This run uses the IHP SG13G2 PDK with a modified .lib file. The gates' delay, capacitance and power values were changed, so the results differ from those of the original IHP SG13G2. The other PDK files (.lef, .gds, wire RC) are unchanged.

`src/rtl/gg_fpga.sv`:
```
// Shared types and price-window helpers for the trigger arm/fire path.
package gg_fpga;

   localparam int unsigned PRICE_W = 64;

   typedef enum logic {FIXED_WINDOW, HIT_WIDTH_SHIFT} trigger_mode_t;

   typedef enum logic [2:0] {DISARMED, ARMED, PENDING, REARM, COOLDOWN} slot_state_t;

   function automatic logic [2*PRICE_W-1:0] pack_window(input logic [PRICE_W-1:0] hi,
                                                        input logic [PRICE_W-1:0] lo);
      return {hi, lo};
   endfunction

   function automatic logic [PRICE_W-1:0] window_lo(input logic [2*PRICE_W-1:0] win);
      return win[PRICE_W-1:0];
   endfunction

   function automatic logic [PRICE_W-1:0] window_hi(input logic [2*PRICE_W-1:0] win);
      return win[2*PRICE_W-1:PRICE_W];
   endfunction

   // Recentre the window on the hit keeping its half-width; clamp at both ends of the range.
   function automatic logic [2*PRICE_W-1:0] shift_window(input logic [2*PRICE_W-1:0] win,
                                                         input logic [PRICE_W-1:0] hit);
      logic [PRICE_W-1:0] hw;
      logic [PRICE_W-1:0] new_lo;
      logic [PRICE_W-1:0] new_hi;
      logic [PRICE_W:0]   sum;
      hw     = (window_hi(win) - window_lo(win)) >> 1;
      new_lo = (hit < hw) ? '0 : hit - hw;
      sum    = {1'b0, hit} + {1'b0, hw};
      new_hi = sum[PRICE_W] ? '1 : sum[PRICE_W-1:0];
      return pack_window(new_hi, new_lo);
   endfunction

endpackage

```
`src/rtl/rr_arbiter.sv`:
```
// Round-robin single-grant arbiter; pointer moves past the slot that was last granted.
module rr_arbiter #(
   parameter int unsigned N = 4,
   localparam int unsigned IW = (N > 1) ? $clog2(N) : 1
) (
   input  logic          clk,
   input  logic          rst,
   input  logic [N-1:0]  req,
   input  logic          en,
   output logic [IW-1:0] grant_idx,
   output logic          grant_valid
);

   logic [IW-1:0] ptr_q, ptr_d;

   always_comb begin
      int unsigned j;
      grant_valid = 1'b0;
      grant_idx   = '0;
      for (int unsigned k = 0; k < N; k++) begin
         j = 32'(ptr_q) + k;
         if (j >= N) j = j - N;
         if (en && !grant_valid && req[IW'(j)]) begin
            grant_valid = 1'b1;
            grant_idx   = IW'(j);
         end
      end
   end

   always_comb begin
      ptr_d = ptr_q;
      if (grant_valid) begin
         ptr_d = (grant_idx == IW'(N - 1)) ? '0 : grant_idx + 1'b1;
      end
   end

   always_ff @(posedge clk or posedge rst) begin
      if (rst) ptr_q <= '0;
      else     ptr_q <= ptr_d;
   end

endmodule

```
`src/rtl/trigger_arm_ctrl.sv`:
```
// Per-instrument arm/fire/re-arm sequencing with window policy and a round-robin fire stream.
module trigger_arm_ctrl
   import gg_fpga::*;
#(
   parameter int unsigned   NUM_INSTRUMENTS = 4,
   parameter int unsigned   COOLDOWN_CYCLES = 16,
   parameter trigger_mode_t TRIGGER_MODE    = FIXED_WINDOW,
   parameter logic [63:0]   DEF_PRICE_LO    = 64'd453600000000000,
   parameter logic [63:0]   DEF_PRICE_HI    = 64'd453650000000000,
   parameter bit            ARM_ON_RESET    = 1'b1,
   localparam int unsigned  IDXW = (NUM_INSTRUMENTS > 1) ? $clog2(NUM_INSTRUMENTS) : 1
) (
   input  logic                         clk,
   input  logic                         rst,
   input  logic                         cfg_we,
   input  logic [IDXW-1:0]              cfg_idx,
   input  logic [63:0]                  cfg_price_lo,
   input  logic [63:0]                  cfg_price_hi,
   input  logic                         cfg_arm,
   input  logic [NUM_INSTRUMENTS-1:0]   fires,
   input  logic [63:0]                  md_price,
   output logic [NUM_INSTRUMENTS-1:0]   rst_trigger,
   output logic [NUM_INSTRUMENTS*128-1:0] price_triggers,
   output logic [NUM_INSTRUMENTS-1:0]   armed,
   output logic                         fire_valid,
   input  logic                         fire_ready,
   output logic [IDXW-1:0]              fire_idx,
   output logic [63:0]                  fire_price
);

   localparam int unsigned CW = (COOLDOWN_CYCLES > 0) ? $clog2(COOLDOWN_CYCLES + 1) : 1;
   localparam int unsigned N  = NUM_INSTRUMENTS;

   slot_state_t    state_q [N];
   slot_state_t    state_d [N];
   logic [CW-1:0]  cnt_q   [N];
   logic [CW-1:0]  cnt_d   [N];
   logic [63:0]    hit_q   [N];
   logic [63:0]    hit_d   [N];
   logic [127:0]   win_q   [N];
   logic [127:0]   win_d   [N];

   logic            fire_valid_q, fire_valid_d;
   logic [IDXW-1:0] fire_idx_q, fire_idx_d;
   logic [63:0]     fire_price_q, fire_price_d;

   logic [N-1:0]    req;
   logic            out_free;
   logic            grant_valid;
   logic [IDXW-1:0] grant_idx;
   logic            cfg_hit;

   assign out_free = !fire_valid_q || fire_ready;
   assign cfg_hit  = cfg_we && (32'(cfg_idx) < N);

   always_comb begin
      req            = '0;
      rst_trigger    = '1;
      armed          = '0;
      price_triggers = '0;
      for (int unsigned i = 0; i < N; i++) begin
         req[i]                   = (state_q[i] == PENDING);
         rst_trigger[i]           = (state_q[i] != REARM);
         armed[i]                 = (state_q[i] == ARMED);
         price_triggers[i*128 +: 128] = win_q[i];
      end
   end

   rr_arbiter #(
      .N (N)
   ) u_arb (
      .clk         (clk),
      .rst         (rst),
      .req         (req),
      .en          (out_free),
      .grant_idx   (grant_idx),
      .grant_valid (grant_valid)
   );

   always_comb begin
      fire_valid_d = fire_valid_q;
      fire_idx_d   = fire_idx_q;
      fire_price_d = fire_price_q;
      if (grant_valid) begin
         fire_valid_d = 1'b1;
         fire_idx_d   = grant_idx;
         fire_price_d = hit_q[grant_idx];
      end else if (fire_ready) begin
         fire_valid_d = 1'b0;
      end
   end

   always_comb begin
      for (int unsigned i = 0; i < N; i++) begin
         state_d[i] = state_q[i];
         cnt_d[i]   = cnt_q[i];
         hit_d[i]   = hit_q[i];
         win_d[i]   = win_q[i];
         unique case (state_q[i])
            ARMED: begin
               if (fires[i]) begin
                  state_d[i] = PENDING;
                  hit_d[i]   = md_price;
               end
            end
            PENDING: begin
               if (grant_valid && grant_idx == IDXW'(i)) begin
                  state_d[i] = REARM;
                  if (TRIGGER_MODE == HIT_WIDTH_SHIFT) win_d[i] = shift_window(win_q[i], hit_q[i]);
               end
            end
            REARM: begin
               if (COOLDOWN_CYCLES == 0) begin
                  state_d[i] = ARMED;
               end else begin
                  state_d[i] = COOLDOWN;
                  cnt_d[i]   = CW'(COOLDOWN_CYCLES);
               end
            end
            COOLDOWN: begin
               if (cnt_q[i] == CW'(1)) state_d[i] = ARMED;
               else                    cnt_d[i]   = cnt_q[i] - 1'b1;
            end
            default: ;
         endcase
         // Config overrides whatever the slot was doing, including a same-cycle grant.
         if (cfg_hit && cfg_idx == IDXW'(i)) begin
            state_d[i] = cfg_arm ? ARMED : DISARMED;
            cnt_d[i]   = '0;
            win_d[i]   = pack_window(cfg_price_hi, cfg_price_lo);
         end
      end
   end

   always_ff @(posedge clk or posedge rst) begin
      if (rst) begin
         fire_valid_q <= 1'b0;
         fire_idx_q   <= '0;
         fire_price_q <= '0;
         for (int unsigned i = 0; i < N; i++) begin
            state_q[i] <= ARM_ON_RESET ? ARMED : DISARMED;
            cnt_q[i]   <= '0;
            hit_q[i]   <= '0;
            win_q[i]   <= pack_window(DEF_PRICE_HI, DEF_PRICE_LO);
         end
      end else begin
         fire_valid_q <= fire_valid_d;
         fire_idx_q   <= fire_idx_d;
         fire_price_q <= fire_price_d;
         for (int unsigned i = 0; i < N; i++) begin
            state_q[i] <= state_d[i];
            cnt_q[i]   <= cnt_d[i];
            hit_q[i]   <= hit_d[i];
            win_q[i]   <= win_d[i];
         end
      end
   end

   assign fire_valid = fire_valid_q;
   assign fire_idx   = fire_idx_q;
   assign fire_price = fire_price_q;

endmodule

```
`config.mk`:
```
export PLATFORM = ihp-sg13g2
export DESIGN_NAME = trigger_arm_ctrl
export DESIGN_NICKNAME = d
export VERILOG_FILES = /design/src/rtl/gg_fpga.sv /design/src/rtl/rr_arbiter.sv /design/src/rtl/trigger_arm_ctrl.sv
export SDC_FILE = /design/constraint.sdc
export NUM_CORES = 2
export LEC_CHECK = 0
export ABC_CLOCK_PERIOD_IN_PS = 82100
export BUFFER_PORTS_ARGS = -buffer_cell sg13g2_buf_2
export CORE_ASPECT_RATIO = 1.1
export CORE_UTILIZATION = 50
export CTS_CLUSTER_DIAMETER = 40
export DETAILED_ROUTE_END_ITERATION = 16
export GPL_TIMING_DRIVEN = 0
export LIB_FILES = /design/modified/sg13g2_stdcell_typ_1p20V_25C.lib
export PLACE_DENSITY = 0.76
export SKIP_CTS_REPAIR_TIMING = 1
export SLEW_MARGIN = 30
export SYNTH_ARGS = -nofsm -noshare
export SYNTH_HDL_FRONTEND = slang
export SYNTH_SLANG_ARGS = --single-unit
```
`constraint.sdc`:
```
create_clock -name clk -period 82.1 [get_ports clk]
set_input_delay 8.21 -clock clk [delete_from_list [all_inputs] [get_ports clk]]
set_output_delay 8.21 -clock clk [all_outputs]
set_load 0.1 [all_outputs]
```
`ihp-sg13g2_excerpts/config.mk`:
```
# Some lines of ihp-sg13g2/config.mk
# A value set with ?= is a default, which the design's own settings replace.
export DONT_USE_CELLS += \
sg13g2_lgcp_1 \
sg13g2_sighold \
sg13g2_slgcp_1 \
sg13g2_dfrbp_2
export IO_PLACER_V ?= Metal2
export IO_PLACER_H ?= Metal3
export MIN_ROUTING_LAYER    ?= Metal2
export MAX_ROUTING_LAYER    ?= Metal5
```
`ihp-sg13g2_excerpts/tech.lef`:
```
# Some lines of ihp-sg13g2/lef/sg13g2_tech.lef
LAYER Metal1
  TYPE ROUTING ;
  DIRECTION HORIZONTAL ;
  PITCH 0.42 ;
  WIDTH 0.16 ;
END Metal1
LAYER Metal2
  TYPE ROUTING ;
  DIRECTION VERTICAL ;
  PITCH 0.48 ;
  WIDTH 0.20 ;
END Metal2
LAYER Metal3
  TYPE ROUTING ;
  DIRECTION HORIZONTAL ;
  PITCH 0.42 ;
  WIDTH 0.20 ;
END Metal3
LAYER Metal4
  TYPE ROUTING ;
  DIRECTION VERTICAL ;
  PITCH 0.48 ;
  WIDTH 0.20 ;
END Metal4
LAYER Metal5
  TYPE ROUTING ;
  DIRECTION HORIZONTAL ;
  PITCH 0.42 ;
  WIDTH 0.20 ;
END Metal5
# Some lines of ihp-sg13g2/lef/sg13g2_stdcell.lef
SITE CoreSite
  CLASS CORE ;
  SIZE 0.48 BY 3.78 ;
END CoreSite
```
`ihp-sg13g2_excerpts/setRC.tcl`:
```
# Some lines of ihp-sg13g2/setRC.tcl
# kohm/um and pF/um, for estimates until the routed wires are extracted.
set_layer_rc -layer Metal2 -resistance 2.53519E-03 -capacitance 1.69121E-04
set_layer_rc -layer Metal3 -resistance 1.54329E-03 -capacitance 1.82832E-04
set_layer_rc -layer Metal4 -resistance 6.31424E-04 -capacitance 1.66454E-04
set_layer_rc -layer Metal5 -resistance 6.84051E-04 -capacitance 8.57431E-05
set_wire_rc -signal -resistance 2.07259E-03 -capacitance 1.73072E-04
set_wire_rc -clock -resistance 2.48603E-03 -capacitance 1.44812E-04
```
`ihp-sg13g2_excerpts/modified/cells.lib`:
```
/* modified .lib: these are not the original PDK's values */
/* An excerpt, not the whole library; the values are the modified ones that the flow read. It holds,
   for a selection of cell families, the type with the most total area after synthesis. It also
   covers part of the worst setup path after layout. Some of that path's arcs have their delay
   table, with only the index points near the path's slews and loads. The other tables are samples,
   cut to their first index points. Other cells, attributes and tables are omitted. */
/* /design/modified/sg13g2_stdcell_typ_1p20V_25C.lib (modified) */
library (sg13g2_stdcell_typ_1p20V_25C) {
  delay_model : table_lookup;
  capacitive_load_unit (1,pf);
  leakage_power_unit : "1pW";
  time_unit : "1ns";
  voltage_unit : "1V";
  nom_voltage : 1.2;
  power_lut_template (POWER_7x7ds1) {
    variable_1 : input_transition_time;
    variable_2 : total_output_net_capacitance;
  }
  lu_table_template (TIMING_DELAY_7x7ds1) {
    variable_1 : input_net_transition;
    variable_2 : total_output_net_capacitance;
  }
  power_lut_template (passive_POWER_7x1ds1) {
    variable_1 : input_transition_time;
  }
  cell (sg13g2_a21oi_1) {
    area : 9.072;
    cell_leakage_power : 247.27;
    pin (Y) {
      direction : "output";
      function : "!((A1*A2)+B1)";
      max_capacitance : 0.3;
      timing () {
        related_pin : "A2";
        timing_sense : negative_unate;
        timing_type : combinational;
        cell_fall (TIMING_DELAY_7x7ds1) {
          index_1 ("0.174, 0.3294");
          index_2 ("0.001, 0.0234, 0.039");
          values ( \
            "0.116149, 0.264062, 0.349329", \
            "0.149588, 0.331796, 0.426968" \
          );
        }
      }
    }
    pin (A1) {
      direction : "input";
      capacitance : 0.00247141;
      rise_capacitance : 0.00244845;
      fall_capacitance : 0.00249437;
    }
    pin (A2) {
      direction : "input";
      capacitance : 0.00250058;
      rise_capacitance : 0.00253857;
      fall_capacitance : 0.00246259;
    }
    pin (B1) {
      direction : "input";
      capacitance : 0.0023602;
      rise_capacitance : 0.00241802;
      fall_capacitance : 0.00230239;
    }
  }
  cell (sg13g2_and2_1) {
    area : 9.072;
    cell_leakage_power : 235.313;
    pin (X) {
      direction : "output";
      function : "(A*B)";
      max_capacitance : 0.3;
      timing () {
        related_pin : "A";
        timing_sense : positive_unate;
        timing_type : combinational;
        cell_rise (TIMING_DELAY_7x7ds1) {
          index_1 ("0.0186, 0.0966");
          index_2 ("0.001, 0.0234, 0.039");
          values ( \
            "0.0689494, 0.140485, 0.185936", \
            "0.102427, 0.174975, 0.220347" \
          );
        }
      }
    }
    pin (A) {
      direction : "input";
      capacitance : 0.00254256;
      rise_capacitance : 0.00254437;
      fall_capacitance : 0.00254074;
    }
    pin (B) {
      direction : "input";
      capacitance : 0.00253612;
      rise_capacitance : 0.0025895;
      fall_capacitance : 0.00248274;
    }
  }
  cell (sg13g2_buf_1) {
    area : 7.2576;
    cell_leakage_power : 170.991;
    pin (X) {
      direction : "output";
      function : "A";
      max_capacitance : 0.3;
      timing () {
        related_pin : "A";
        timing_sense : positive_unate;
        timing_type : combinational;
        cell_fall (TIMING_DELAY_7x7ds1) {
          index_1 ("0.0186, 0.0966");
          index_2 ("0.001, 0.0234");
          values ( \
            "0.0721967, 0.147811", \
            "0.117109, 0.194726" \
          );
        }
      }
    }
    pin (A) {
      direction : "input";
      capacitance : 0.0024671;
      rise_capacitance : 0.00249908;
      fall_capacitance : 0.00243511;
    }
  }
  cell (sg13g2_dfrbpq_1) {
    area : 48.9888;
    cell_leakage_power : 918.929;
    pin (Q) {
      direction : "output";
      function : "IQ";
      max_capacitance : 0.3;
      timing () {
        related_pin : "CLK";
        timing_sense : non_unate;
        timing_type : rising_edge;
        cell_rise (TIMING_DELAY_7x7ds1) {
          index_1 ("0.0186, 0.0966");
          index_2 ("0.001, 0.0234, 0.039");
          values ( \
            "0.168817, 0.23928, 0.286062", \
            "0.209394, 0.280478, 0.327385" \
          );
        }
      }
    }
    pin (CLK) {
      direction : "input";
      capacitance : 0.00268659;
      rise_capacitance : 0.00288027;
      fall_capacitance : 0.00246063;
      internal_power () {
        rise_power (passive_POWER_7x1ds1) {
          index_1 ("0.0186, 0.0966, 0.174");
          values ( \
            "0.0104945, 0.0101275, 0.0101526" \
          );
        }
      }
    }
    pin (D) {
      direction : "input";
      capacitance : 0.00137703;
      rise_capacitance : 0.00136724;
      fall_capacitance : 0.00138683;
    }
    pin (RESET_B) {
      direction : "input";
      capacitance : 0.00493406;
      rise_capacitance : 0.00494369;
      fall_capacitance : 0.00492603;
    }
    ff (IQ,IQN) {
      clear : "RESET_B'";
      clocked_on : "CLK";
      next_state : "D";
    }
  }
  cell (sg13g2_inv_1) {
    area : 5.4432;
    cell_leakage_power : 101.435;
    pin (Y) {
      direction : "output";
      function : "!(A)";
      max_capacitance : 0.3;
      timing () {
        related_pin : "A";
        timing_sense : negative_unate;
        timing_type : combinational;
        cell_rise (TIMING_DELAY_7x7ds1) {
          index_1 ("0.0186, 0.0966");
          index_2 ("0.001, 0.0234, 0.039");
          values ( \
            "0.0368108, 0.151965, 0.229365", \
            "0.0713018, 0.228008, 0.308492" \
          );
        }
      }
    }
    pin (A) {
      direction : "input";
      capacitance : 0.00321154;
      rise_capacitance : 0.0032695;
      fall_capacitance : 0.0031536;
    }
  }
  cell (sg13g2_mux2_1) {
    area : 18.144;
    cell_leakage_power : 354.728;
    pin (X) {
      direction : "output";
      function : "(!S*A0)+(S*A1)";
      max_capacitance : 0.3;
      timing () {
        related_pin : "A0";
        timing_sense : positive_unate;
        timing_type : combinational;
        cell_rise (TIMING_DELAY_7x7ds1) {
          index_1 ("0.0186, 0.0966");
          index_2 ("0.001, 0.0234");
          values ( \
            "0.0925374, 0.175255", \
            "0.134134, 0.217242" \
          );
        }
      }
      internal_power () {
        related_pin : "S";
        rise_power (POWER_7x7ds1) {
          index_1 ("0.0186, 0.0966");
          index_2 ("0.001, 0.0234");
          values ( \
            "0.0103475, 0.0107814", \
            "0.0102434, 0.0106553" \
          );
        }
      }
    }
    pin (A0) {
      direction : "input";
      capacitance : 0.00264152;
      rise_capacitance : 0.00268186;
      fall_capacitance : 0.00260118;
    }
    pin (A1) {
      direction : "input";
      capacitance : 0.00274038;
      rise_capacitance : 0.00278056;
      fall_capacitance : 0.0027002;
    }
    pin (S) {
      direction : "input";
      capacitance : 0.00479779;
      rise_capacitance : 0.00484176;
      fall_capacitance : 0.00475383;
    }
  }
  cell (sg13g2_nand2_1) {
    area : 7.2576;
    cell_leakage_power : 151.117;
    pin (Y) {
      direction : "output";
      function : "!(A*B)";
      max_capacitance : 0.3;
    }
    pin (A) {
      direction : "input";
      capacitance : 0.00222217;
      rise_capacitance : 0.00225428;
      fall_capacitance : 0.00219005;
    }
    pin (B) {
      direction : "input";
      capacitance : 0.00229315;
      rise_capacitance : 0.00238394;
      fall_capacitance : 0.00220235;
    }
  }
  cell (sg13g2_nand2_2) {
    area : 10.8864;
    pin (Y) {
      direction : "output";
      function : "!(A*B)";
      max_capacitance : 0.6;
      timing () {
        related_pin : "B";
        timing_sense : negative_unate;
        timing_type : combinational;
        cell_fall (TIMING_DELAY_7x7ds1) {
          index_1 ("0.0966, 0.174, 0.3294");
          index_2 ("0.001, 0.0468");
          values ( \
            "0.073415, 0.217796", \
            "0.0905297, 0.25818", \
            "0.11192, 0.324481" \
          );
        }
      }
    }
    pin (A) {
      direction : "input";
      capacitance : 0.00430555;
      rise_capacitance : 0.00437685;
      fall_capacitance : 0.00423425;
    }
    pin (B) {
      direction : "input";
      capacitance : 0.00439911;
      rise_capacitance : 0.00458328;
      fall_capacitance : 0.00421494;
    }
  }
  cell (sg13g2_nor2_1) {
    area : 7.2576;
    cell_leakage_power : 83.7527;
    pin (Y) {
      direction : "output";
      function : "!(A+B)";
      max_capacitance : 0.3;
    }
    pin (A) {
      direction : "input";
      capacitance : 0.0022501;
      rise_capacitance : 0.00222901;
      fall_capacitance : 0.00227119;
    }
    pin (B) {
      direction : "input";
      capacitance : 0.0021601;
      rise_capacitance : 0.00221465;
      fall_capacitance : 0.00210555;
    }
  }
  cell (sg13g2_nor2b_1) {
    area : 9.072;
    pin (Y) {
      direction : "output";
      function : "!(A+!B_N)";
      max_capacitance : 0.3;
      timing () {
        related_pin : "A";
        timing_sense : negative_unate;
        timing_type : combinational;
        cell_fall (TIMING_DELAY_7x7ds1) {
          index_1 ("0.0186, 0.0966");
          index_2 ("0.001, 0.0234, 0.039");
          values ( \
            "0.0327974, 0.110569, 0.162317", \
            "0.0646188, 0.179682, 0.235925" \
          );
        }
      }
    }
    pin (A) {
      direction : "input";
      capacitance : 0.00216338;
      rise_capacitance : 0.00221806;
      fall_capacitance : 0.00210869;
    }
    pin (B_N) {
      direction : "input";
      capacitance : 0.00167679;
      rise_capacitance : 0.00169914;
      fall_capacitance : 0.00165445;
    }
  }
  cell (sg13g2_o21ai_1) {
    area : 9.072;
    cell_leakage_power : 145.636;
    pin (Y) {
      direction : "output";
      function : "!((A1+A2)*B1)";
      max_capacitance : 0.3;
      timing () {
        related_pin : "A1";
        timing_sense : negative_unate;
        timing_type : combinational;
        cell_rise (TIMING_DELAY_7x7ds1) {
          index_1 ("0.0186, 0.0966");
          index_2 ("0.001, 0.0234");
          values ( \
            "0.127667, 0.427128", \
            "0.182115, 0.489021" \
          );
        }
      }
      internal_power () {
        related_pin : "B1";
        rise_power (POWER_7x7ds1) {
          index_1 ("0.0186, 0.0966, 0.174");
          index_2 ("0.001, 0.0234, 0.039");
          values ( \
            "0.00160531, 0.00209212, 0.00208489", \
            "0.00145993, 0.00186839, 0.00190533", \
            "0.00160048, 0.00173127, 0.00186052" \
          );
        }
      }
    }
    pin (A1) {
      direction : "input";
      capacitance : 0.00316926;
      rise_capacitance : 0.00325633;
      fall_capacitance : 0.00308218;
    }
    pin (A2) {
      direction : "input";
      capacitance : 0.00314016;
      rise_capacitance : 0.00331589;
      fall_capacitance : 0.00296444;
    }
    pin (B1) {
      direction : "input";
      capacitance : 0.00301705;
      rise_capacitance : 0.00310164;
      fall_capacitance : 0.00293246;
    }
  }
  cell (sg13g2_or2_1) {
    area : 9.072;
    cell_leakage_power : 178.087;
    pin (X) {
      direction : "output";
      function : "(A+B)";
      max_capacitance : 0.3;
      timing () {
        related_pin : "A";
        timing_sense : positive_unate;
        timing_type : combinational;
        cell_rise (TIMING_DELAY_7x7ds1) {
          index_1 ("0.0186, 0.0966");
          index_2 ("0.001, 0.0234, 0.039");
          values ( \
            "0.0924414, 0.200639, 0.271869", \
            "0.15339, 0.262446, 0.333763" \
          );
        }
      }
    }
    pin (A) {
      direction : "input";
      capacitance : 0.00264156;
      rise_capacitance : 0.00263145;
      fall_capacitance : 0.00265166;
    }
    pin (B) {
      direction : "input";
      capacitance : 0.00245792;
      rise_capacitance : 0.00251339;
      fall_capacitance : 0.00240244;
    }
  }
  cell (sg13g2_xor2_1) {
    area : 14.5152;
    cell_leakage_power : 195.906;
    pin (X) {
      direction : "output";
      function : "(A^B)";
      max_capacitance : 0.3;
      timing () {
        related_pin : "A";
        timing_sense : non_unate;
        timing_type : combinational;
        cell_rise (TIMING_DELAY_7x7ds1) {
          index_1 ("0.0186, 0.0966");
          index_2 ("0.001, 0.0234");
          values ( \
            "0.0769313, 0.249774", \
            "0.114415, 0.293135" \
          );
        }
      }
    }
    pin (A) {
      direction : "input";
      capacitance : 0.00471112;
      rise_capacitance : 0.00476719;
      fall_capacitance : 0.00465504;
    }
    pin (B) {
      direction : "input";
      capacitance : 0.0042112;
      rise_capacitance : 0.00427775;
      fall_capacitance : 0.00414465;
    }
  }
}
```
The following results are with the modified .lib, not the original.
### Word level (Yosys, flattened, before mapping)

Index checks and enable logic that the tools add are counted.

| word-level totals | value |
|---|---|
| bits in registers | 869 |
| input port bits | 203 |
| word-level logic and storage cells | 190 |

| cells by class | value |
|---|---|
| $add $sub $neg | 12 |
| magnitude comparators | 9 |
| equality and inequality tests | 46 |
| multiplexer cells | 59 |
| bitwise operators | 1 |
| reduce and logical (&&, ||, !) cells | 43 |

Operators by type and width:

| cell | number |
|---|---|
| $bmux W64 S2 | 1 |
| $mux W64 | 2 |
| $mux W3 | 16 |
| $pmux W3 S4 | 4 |
| $mux W5 | 8 |
| $pmux W5 S2 | 4 |
| $ne A3 B3 Y1 const B | 12 |
| $eq A3 B2 Y1 const B | 8 |
| $ne A3 B2 Y1 const B | 8 |
| $eq A5 B1 Y1 const B | 4 |
| $reduce_bool A5 Y1 | 4 |
| $sub A5 B1 Y5 const B | 4 |
| $mux W2 | 9 |
| $reduce_and A2 Y1 | 8 |
| $reduce_and A4 Y1 | 4 |
| $logic_and A1 B1 Y1 | 15 |
| $eq A3 B1 Y1 const B | 4 |
| $eq A3 B3 Y1 const B | 4 |
| $ge A3 B3 Y1 const B | 4 |
| $lt A2 B3 Y1 const B | 4 |
| $reduce_bool A3 Y1 | 4 |
| $mux W1 | 11 |
| $bmux W1 S2 | 4 |
| $eq A2 B2 Y1 const B | 4 |
| other kinds (11) | 20 |

### Logic depth before layout (Yosys ltp)

| logic depth | value |
|---|---|
| depth after elaboration | 23 |
| gate-level depth with buffers | 13 |

### Hierarchy

A second synthesis with hierarchy kept.

| second synthesis, totals | value |
|---|---|
| cell total of the unflattened synthesis | 2533 |
| area total of the unflattened synthesis | 65853.5 µm² |

By module, submodules not included:

| module | times used | cells each | area an instance (µm²) | sequential area each (µm²) |
|---|---|---|---|---|
| trigger_arm_ctrl | 1 | 2495 | 65390.9 | 42473.3 |
| rr_arbiter | 1 | 38 | 462.6 | 98.0 |

### Worst setup path before layout

Ideal clock, no wire load.

| path | value |
|---|---|
| path type | register -> output |
| from | register state_q[4] (netlist name) |
| to | output armed[2] |
| data arrival time | 1.843 ns |
| path slack | 72.047 ns |
| cell stages (with the launch flop) | 3 |
| path through | dfrbpq_1 buf_1 nor3_1 |

| on the way | value |
|---|---|
| word-level cells in the longest chain between the ends | 1 |

Ends and longest elaborated chain:

| what | RTL line | RTL |
|---|---|---|
| start: declaration | trigger_arm_ctrl.sv:34 | `slot_state_t state_q [N];` |
| start signal: indexed assignment | trigger_arm_ctrl.sv:141 | `state_q[i] <= ARM_ON_RESET ? ARMED : DISARMED;` |
| start signal: indexed assignment | trigger_arm_ctrl.sv:151 | `state_q[i] <= state_d[i];` |
| $eq A3 B1 Y1 | trigger_arm_ctrl.sv:64 | `armed[i] = (state_q[i] == ARMED);` |
| end: declaration | trigger_arm_ctrl.sv:24 | `output logic [NUM_INSTRUMENTS-1:0] armed,` |

No other way between the ends.

### Worst setup path after layout

| path | value |
|---|---|
| from | input fire_ready |
| to | register fire_price_q[29] (netlist: fire_price[29]) |

| on the way | value |
|---|---|
| word-level cells in the longest chain between the ends | 19 |
| elaborated cells between the ends (all ways) | 23 |
| those cells by class | mux (11); bitwise (1); reduce/logical (11) |

Ends and longest elaborated chain:

| what | RTL line | RTL |
|---|---|---|
| start: declaration | trigger_arm_ctrl.sv:26 | `input logic fire_ready,` |
| $logic_or A1 B1 Y1 * | trigger_arm_ctrl.sv:53 | `assign out_free = !fire_valid_q \|\| fire_ready;` |
| $logic_and A1 B1 Y1 | rr_arbiter.sv:23 | `if (en && !grant_valid && req[IW'(j)]) begin` |
| $mux W1 | rr_arbiter.sv:23 |  |
| $logic_not A1 Y1 | rr_arbiter.sv:23 |  |
| $logic_and A1 B1 Y1 (2 in series) | rr_arbiter.sv:23 |  |
| $mux W1 | rr_arbiter.sv:23 |  |
| $logic_not A1 Y1 | rr_arbiter.sv:23 |  |
| $logic_and A1 B1 Y1 (2 in series) | rr_arbiter.sv:23 |  |
| $mux W1 | rr_arbiter.sv:23 |  |
| $logic_not A1 Y1 | rr_arbiter.sv:23 |  |
| $logic_and A1 B1 Y1 (2 in series) | rr_arbiter.sv:23 |  |
| $mux W2 | rr_arbiter.sv:23 |  |
| $not A2 Y3 (not written as such) | trigger_arm_ctrl.sv:87 | `fire_price_d = hit_q[grant_idx];` |
| $bmux W64 S2 | trigger_arm_ctrl.sv:87 |  |
| $mux W64 (not written as such) (2 in series) | trigger_arm_ctrl.sv:87 |  |
| end signal: assignment | trigger_arm_ctrl.sv:149 | `fire_price_q <= fire_price_d;` |
| end: declaration | trigger_arm_ctrl.sv:45 | `logic [63:0] fire_price_q, fire_price_d;` |

Every way passes the cells marked *; elsewhere a longest branch is shown, timed or not. The select of a mux whose other input is x is not followed.
A chain may end at the register's enable or synchronous reset.

### Use of the excerpt's cells after synthesis

Cells by type:

| library cell | number | total area (µm²) |
|---|---|---|
| dfrbpq_1 | 869 | 42571.3 |
| mux2_1 | 589 | 10686.8 |
| o21ai_1 | 245 | 2222.6 |
| a21oi_1 | 190 | 1723.7 |
| inv_1 | 256 | 1393.5 |
| nand2_1 | 173 | 1255.6 |
| buf_1 | 149 | 1081.4 |
| nor2_1 | 133 | 965.3 |
| and2_1 | 14 | 127.0 |
| nor2b_1 | 13 | 117.9 |
| or2_1 | 7 | 63.5 |
| xor2_1 | 4 | 58.1 |
| nand2_2 | 1 | 10.9 |
| types not in the excerpt (16) | 268 | 3623.1 |
| total | 2911 | 65900.6 |

### Cell delays on the worst setup path of the routed design

Extracted parasitics: loads include the wires, and delays are computed at the effective capacitance, not at the whole load.

| launch | value |
|---|---|
| path type | input -> register |
| arrival at the input port | 8.2100 ns |

Arc by arc:

| library cell | arc | edges | input wire delay (ns) | slew at the input (ns) | output load (pF) | cell delay (ns) |
|---|---|---|---|---|---|---|
| buf_2 | A -> X | rise -> rise | 0.0000 | 0.0001 | 0.0222 | 0.1087 |
| nor2b_1 | A -> Y | rise -> fall | 0.0007 | 0.0745 | 0.0027 | 0.0634 |
| buf_1 | A -> X | fall -> fall | 0.0000 | 0.0399 | 0.0194 | 0.1469 |
| a21oi_1 | B1 -> Y | fall -> rise | 0.0003 | 0.0937 | 0.0128 | 0.1845 |
| nand2_2 | B -> Y | rise -> fall | 0.0001 | 0.1767 | 0.0092 | 0.1210 |
| o21ai_1 | A1 -> Y | fall -> rise | 0.0001 | 0.0836 | 0.0044 | 0.2193 |
| buf_2 | A -> X | rise -> rise | 0.0000 | 0.1696 | 0.0241 | 0.2095 |
| and2_1 | A -> X | rise -> rise | 0.0002 | 0.0857 | 0.0113 | 0.1310 |
| buf_8 | A -> X | rise -> rise | 0.0001 | 0.0605 | 0.0973 | 0.1551 |
| buf_16 | A -> X | rise -> rise | 0.0033 | 0.0834 | 0.0365 | 0.1290 |
| buf_1 | A -> X | rise -> rise | 0.0004 | 0.0352 | 0.1258 | 0.5544 |
| buf_8 | A -> X | rise -> rise | 0.0034 | 0.7026 | 0.0260 | 0.3038 |
| buf_1 | A -> X | rise -> rise | 0.0003 | 0.0736 | 0.0566 | 0.3173 |
| a21oi_1 | A2 -> Y | rise -> fall | 0.0002 | 0.3213 | 0.0071 | 0.1968 |
| a221oi_1 | B1 -> Y | fall -> rise | 0.0001 | 0.1203 | 0.0056 | 0.2168 |

| at the end point | value |
|---|---|
| data arrival time | 11.2769 ns |
| required time | 82.5153 ns |
| path slack | 71.2384 ns |

The following results are with the modified .lib, not the original.
==> run summary <==
The run finished, with violations left. The final reports fail on max-fanout violations. STA classifies the critical path endpoint as a flip-flop. The violation count after the first detailed-routing iteration is 1966. Dividing the detail-routed via count by the number of cells gives 6.561.

VDD sags by at most ~0.82 mV. For this run, the top clock speed supported by timing is 92.07 MHz. The detail route stage leaves a number of antenna-violating nets equal to 0. The critical path arrival is 11.28 ns. Of the total power, combinational logic draws 0.308.

Summed over all nets, the switching power comes to between 0.5 and 0.6 mW. The number of standard-cell rows in the floorplan is 100. Dividing total power by cell area gives a power density of 21.22 mW/mm^2.

The utilization after layout came out at 0.6550. The global-route usage over all layers is 0.1419. The number of global-route vias before repair is 28.61k. Clock-pin slew was measured on the worst setup and hold paths at 0.03 ns. The TritonCTS sink count came out at 869.

The initial utilization of the core area, before any placement, comes to 0.5045. In the layout the commonest cells are sg13g2_dfrbpq_1 (869), sg13g2_buf_2 (844), sg13g2_mux2_1 (589). The instance count after placement with tap cells included came out at about 4k.

The synthesized netlist occupies a cell area of 0.06590 mm^2. The area of the placeable core is 0.1306 mm^2. Dividing the detail-routed wire length by the instance count gives 41.92 um. Setup repair after global routing left no endpoint under its margin.

Routability-driven placement finished with a final weighted congestion of 0.5494. The time the worst path needs with I/O delays and setup is 10.86 ns. The number of nets handed over by synthesis was 3114. The count of endpoints failing hold in the final timing report is 0. The max-cap check violation count came out at 0.

The total wire length after detailed routing is 180.7 mm. The static leakage is 6542 nW. The die span in y came out at 415.8 um. The top-level I/O count is 790. The cell-internal power came out at 1.218 mW.

The average size of a mapped cell came out at about 23 um^2. The count of vias placed by the detailed router came out at roughly 28k. The final cell count without fillers is 4311.

The share of synthesized area occupied by flip-flops and latches came out at 0.6460. The number of detailed-routing iterations run before antenna repair came out at 5. The count of input and output buffers is 788. For this run, the number of Yosys warnings is 1.

The wire-length estimate of the detail-placed layout is 141.0 mm. The total clock buffers created by CTS is 190. The kind of critical path is in -> reg. The sequential group share of total power is 0.417. The final layout net count came out at 4425.

The setup violation total in the final timing report came out at 0. The synthesis-to-finish area growth came out at 29.85%. The share of post-route cells with drive strength above 1 came out at 0.2651. The antenna cell count came out at 0. From left edge to right edge, the die measures 381.2 um.

The slew of the pin with the lowest slew margin came out at 0.7027 ns. The Metal4 wire length is 8.251 mm. The tightest hold path in the finished design has a slack of ~0.35 ns. In this run the worst hold path is classified as reg -> reg. The clock network fraction of design power came out at 0.276.

The commonest non-fill, non-tap cell in the layout is sg13g2_dfrbpq_1. The number of antenna violations at the first check in global routing is 2. Entering global routing, the biggest net connects 17 pins. The max-fanout violation count is 1.

The final critical-path share of the clock period is 0.1323. The die area came out at 0.1585 mm^2. The buffer depth of the longest clock path is 4. The relative slew slack is 0.7197. TritonCTS built the clock tree.

The clock skew came out at 0.01483 ns. Adding up every negative setup slack in the final design gives 0 ns. The number of max-slew violations in the final report is 0. The first-pass GRT wire length is 252.3 mm. The count of unique library cells instantiated by Yosys is 29.

The amount of wire on Metal3 after detailed routing came out at approximately 82 mm. The Metal2 layer wirelength in the final routing came out at slightly above 90 mm. The number of levels in the clock H-tree came out at 5. The worst endpoint required time is 82.52 ns. The DRC violation count after routing is 0. The count of state elements after synthesis came out at about 870.

STA classifies the critical path startpoint as a primary input. The fraction of power spent switching nets is 0.3257. The predominant post-synthesis flop cell is sg13g2_dfrbpq_1. Global routing finished with a remaining overflow of 0. The cell count after synthesis came out at 2911.

The buffer type at the clock tree root is sg13g2_buf_16. The clock reaches the later pin of the worst-skew pair after 0.60 ns. The number of well-tap cells placed is 0.

Along the worst path, the maximum fanout reaches 8.
==> routing by layer <==
metal   part of all wire  GRT usage
Metal5            0.0019  0.0008017
Metal4             0.046   0.006097
Metal3              0.45     0.2251
Metal2              0.50     0.3461
==> per-stage QoR <==
step / instance area (um^2) / power (mW) / worst slack [ns]
after detailed placement: 75450 / 1.310 / 70.71
after global routing: 85570 / 1.862 / 71.10
final: 85570 / 1.815 / 71.24
after global placement: 73050 / 1.369 / 38.78
after floorplan: 65900 / 1.222 / 48.11
after CTS: 85570 / 1.806 / 71.34
==> path summary, 6_finish.rpt <==
kind	slack [ns]	end	start	cells past startpoint
max	71.24	fire_price[29]	fire_ready	15
min	0.35	price_triggers[404]	price_triggers[404]	2
max reg2reg	78.31	fire_price[29]	state_q[7]	16
min reg2reg	0.35	price_triggers[404]	price_triggers[404]	2
max in group asynchronous	72.07	hit_q[111]	rst	8
min in group asynchronous	8.70	price_triggers[392]	rst	5
==> power groups by stage <==
stage               clock network, mW  registers (mW)  logic [mW]
global route                    0.511           0.765       0.586
detailed placement                  0           0.759       0.551
floorplan                           0           0.967       0.255
finish                          0.500           0.756       0.559
global placement                    0           0.842       0.528
CTS                             0.494           0.756       0.556
==> synthesized netlist by cell type (2+ instances only) <==
library cell,count,share of area
sg13g2_a221oi_1,70,0.015
sg13g2_a21o_1,4,0.00077
sg13g2_buf_2,33,0.0045
sg13g2_and3_1,7,0.0013
sg13g2_a22oi_1,7,0.0012
sg13g2_and2_1,14,0.0019
sg13g2_nand2b_1,7,0.00096
sg13g2_xor2_1,4,0.00088
sg13g2_a21oi_1,190,0.026
sg13g2_or2_1,7,0.00096
sg13g2_nand2_1,173,0.019
sg13g2_nor2_1,133,0.015
sg13g2_o21ai_1,245,0.034
sg13g2_nand3_1,7,0.00096
sg13g2_buf_4,19,0.0042
sg13g2_buf_1,149,0.016
sg13g2_nand3b_1,70,0.013
sg13g2_nor2b_1,13,0.0018
sg13g2_dfrbpq_1,869,0.65
sg13g2_nor4_1,4,0.00066
sg13g2_mux2_1,589,0.16
sg13g2_buf_16,2,0.0014
sg13g2_nor3_1,11,0.0015
sg13g2_inv_1,256,0.021
sg13g2_buf_8,19,0.0068
sg13g2_nand4_1,6,0.00099
==> cell type report <==
class,count,area [um^2]
timing repair buffer,1119,9551
inverter,256,1393
clock buffer,241,9771
buffer,222,2195
multi-input combinational,1564,19740
clock inverter,40,348.4
fill,5643,45070
sequential,869,42570
==> worst max-delay path, cell delays in order <==
cell and delay (ns):
sg13g2_buf_2 0.11, sg13g2_nor2b_1 0.06, sg13g2_buf_1 0.15, sg13g2_a21oi_1 0.18, sg13g2_nand2_2 0.12, sg13g2_o21ai_1 0.22, sg13g2_buf_2 0.21, sg13g2_and2_1 0.13
sg13g2_buf_8 0.16, sg13g2_buf_16 0.13, sg13g2_buf_1 0.55, sg13g2_buf_8 0.30, sg13g2_buf_1 0.32, sg13g2_a21oi_1 0.20, sg13g2_a221oi_1 0.22
==> cell families after synthesis <==
group / share of synthesized area
muxes: 0.1627
DFF: 0.6460
and+or+nand+nor: 0.05848
xor gates and xnor gates: 0.001101
AOI/OAI and AO/OA: 0.07722
buffers and inverters: 0.05446
==> sequential cells by signal (all words and copies together), names as in the netlist <==
name / cells
hit_q: 256
fire_valid: 1
price_triggers: 512
u_arb.ptr_q: 2
fire_idx: 2
cnt_q: 20
fire_price: 64
state_q: 12
Note: power is estimated with default switching activity, not from simulation.
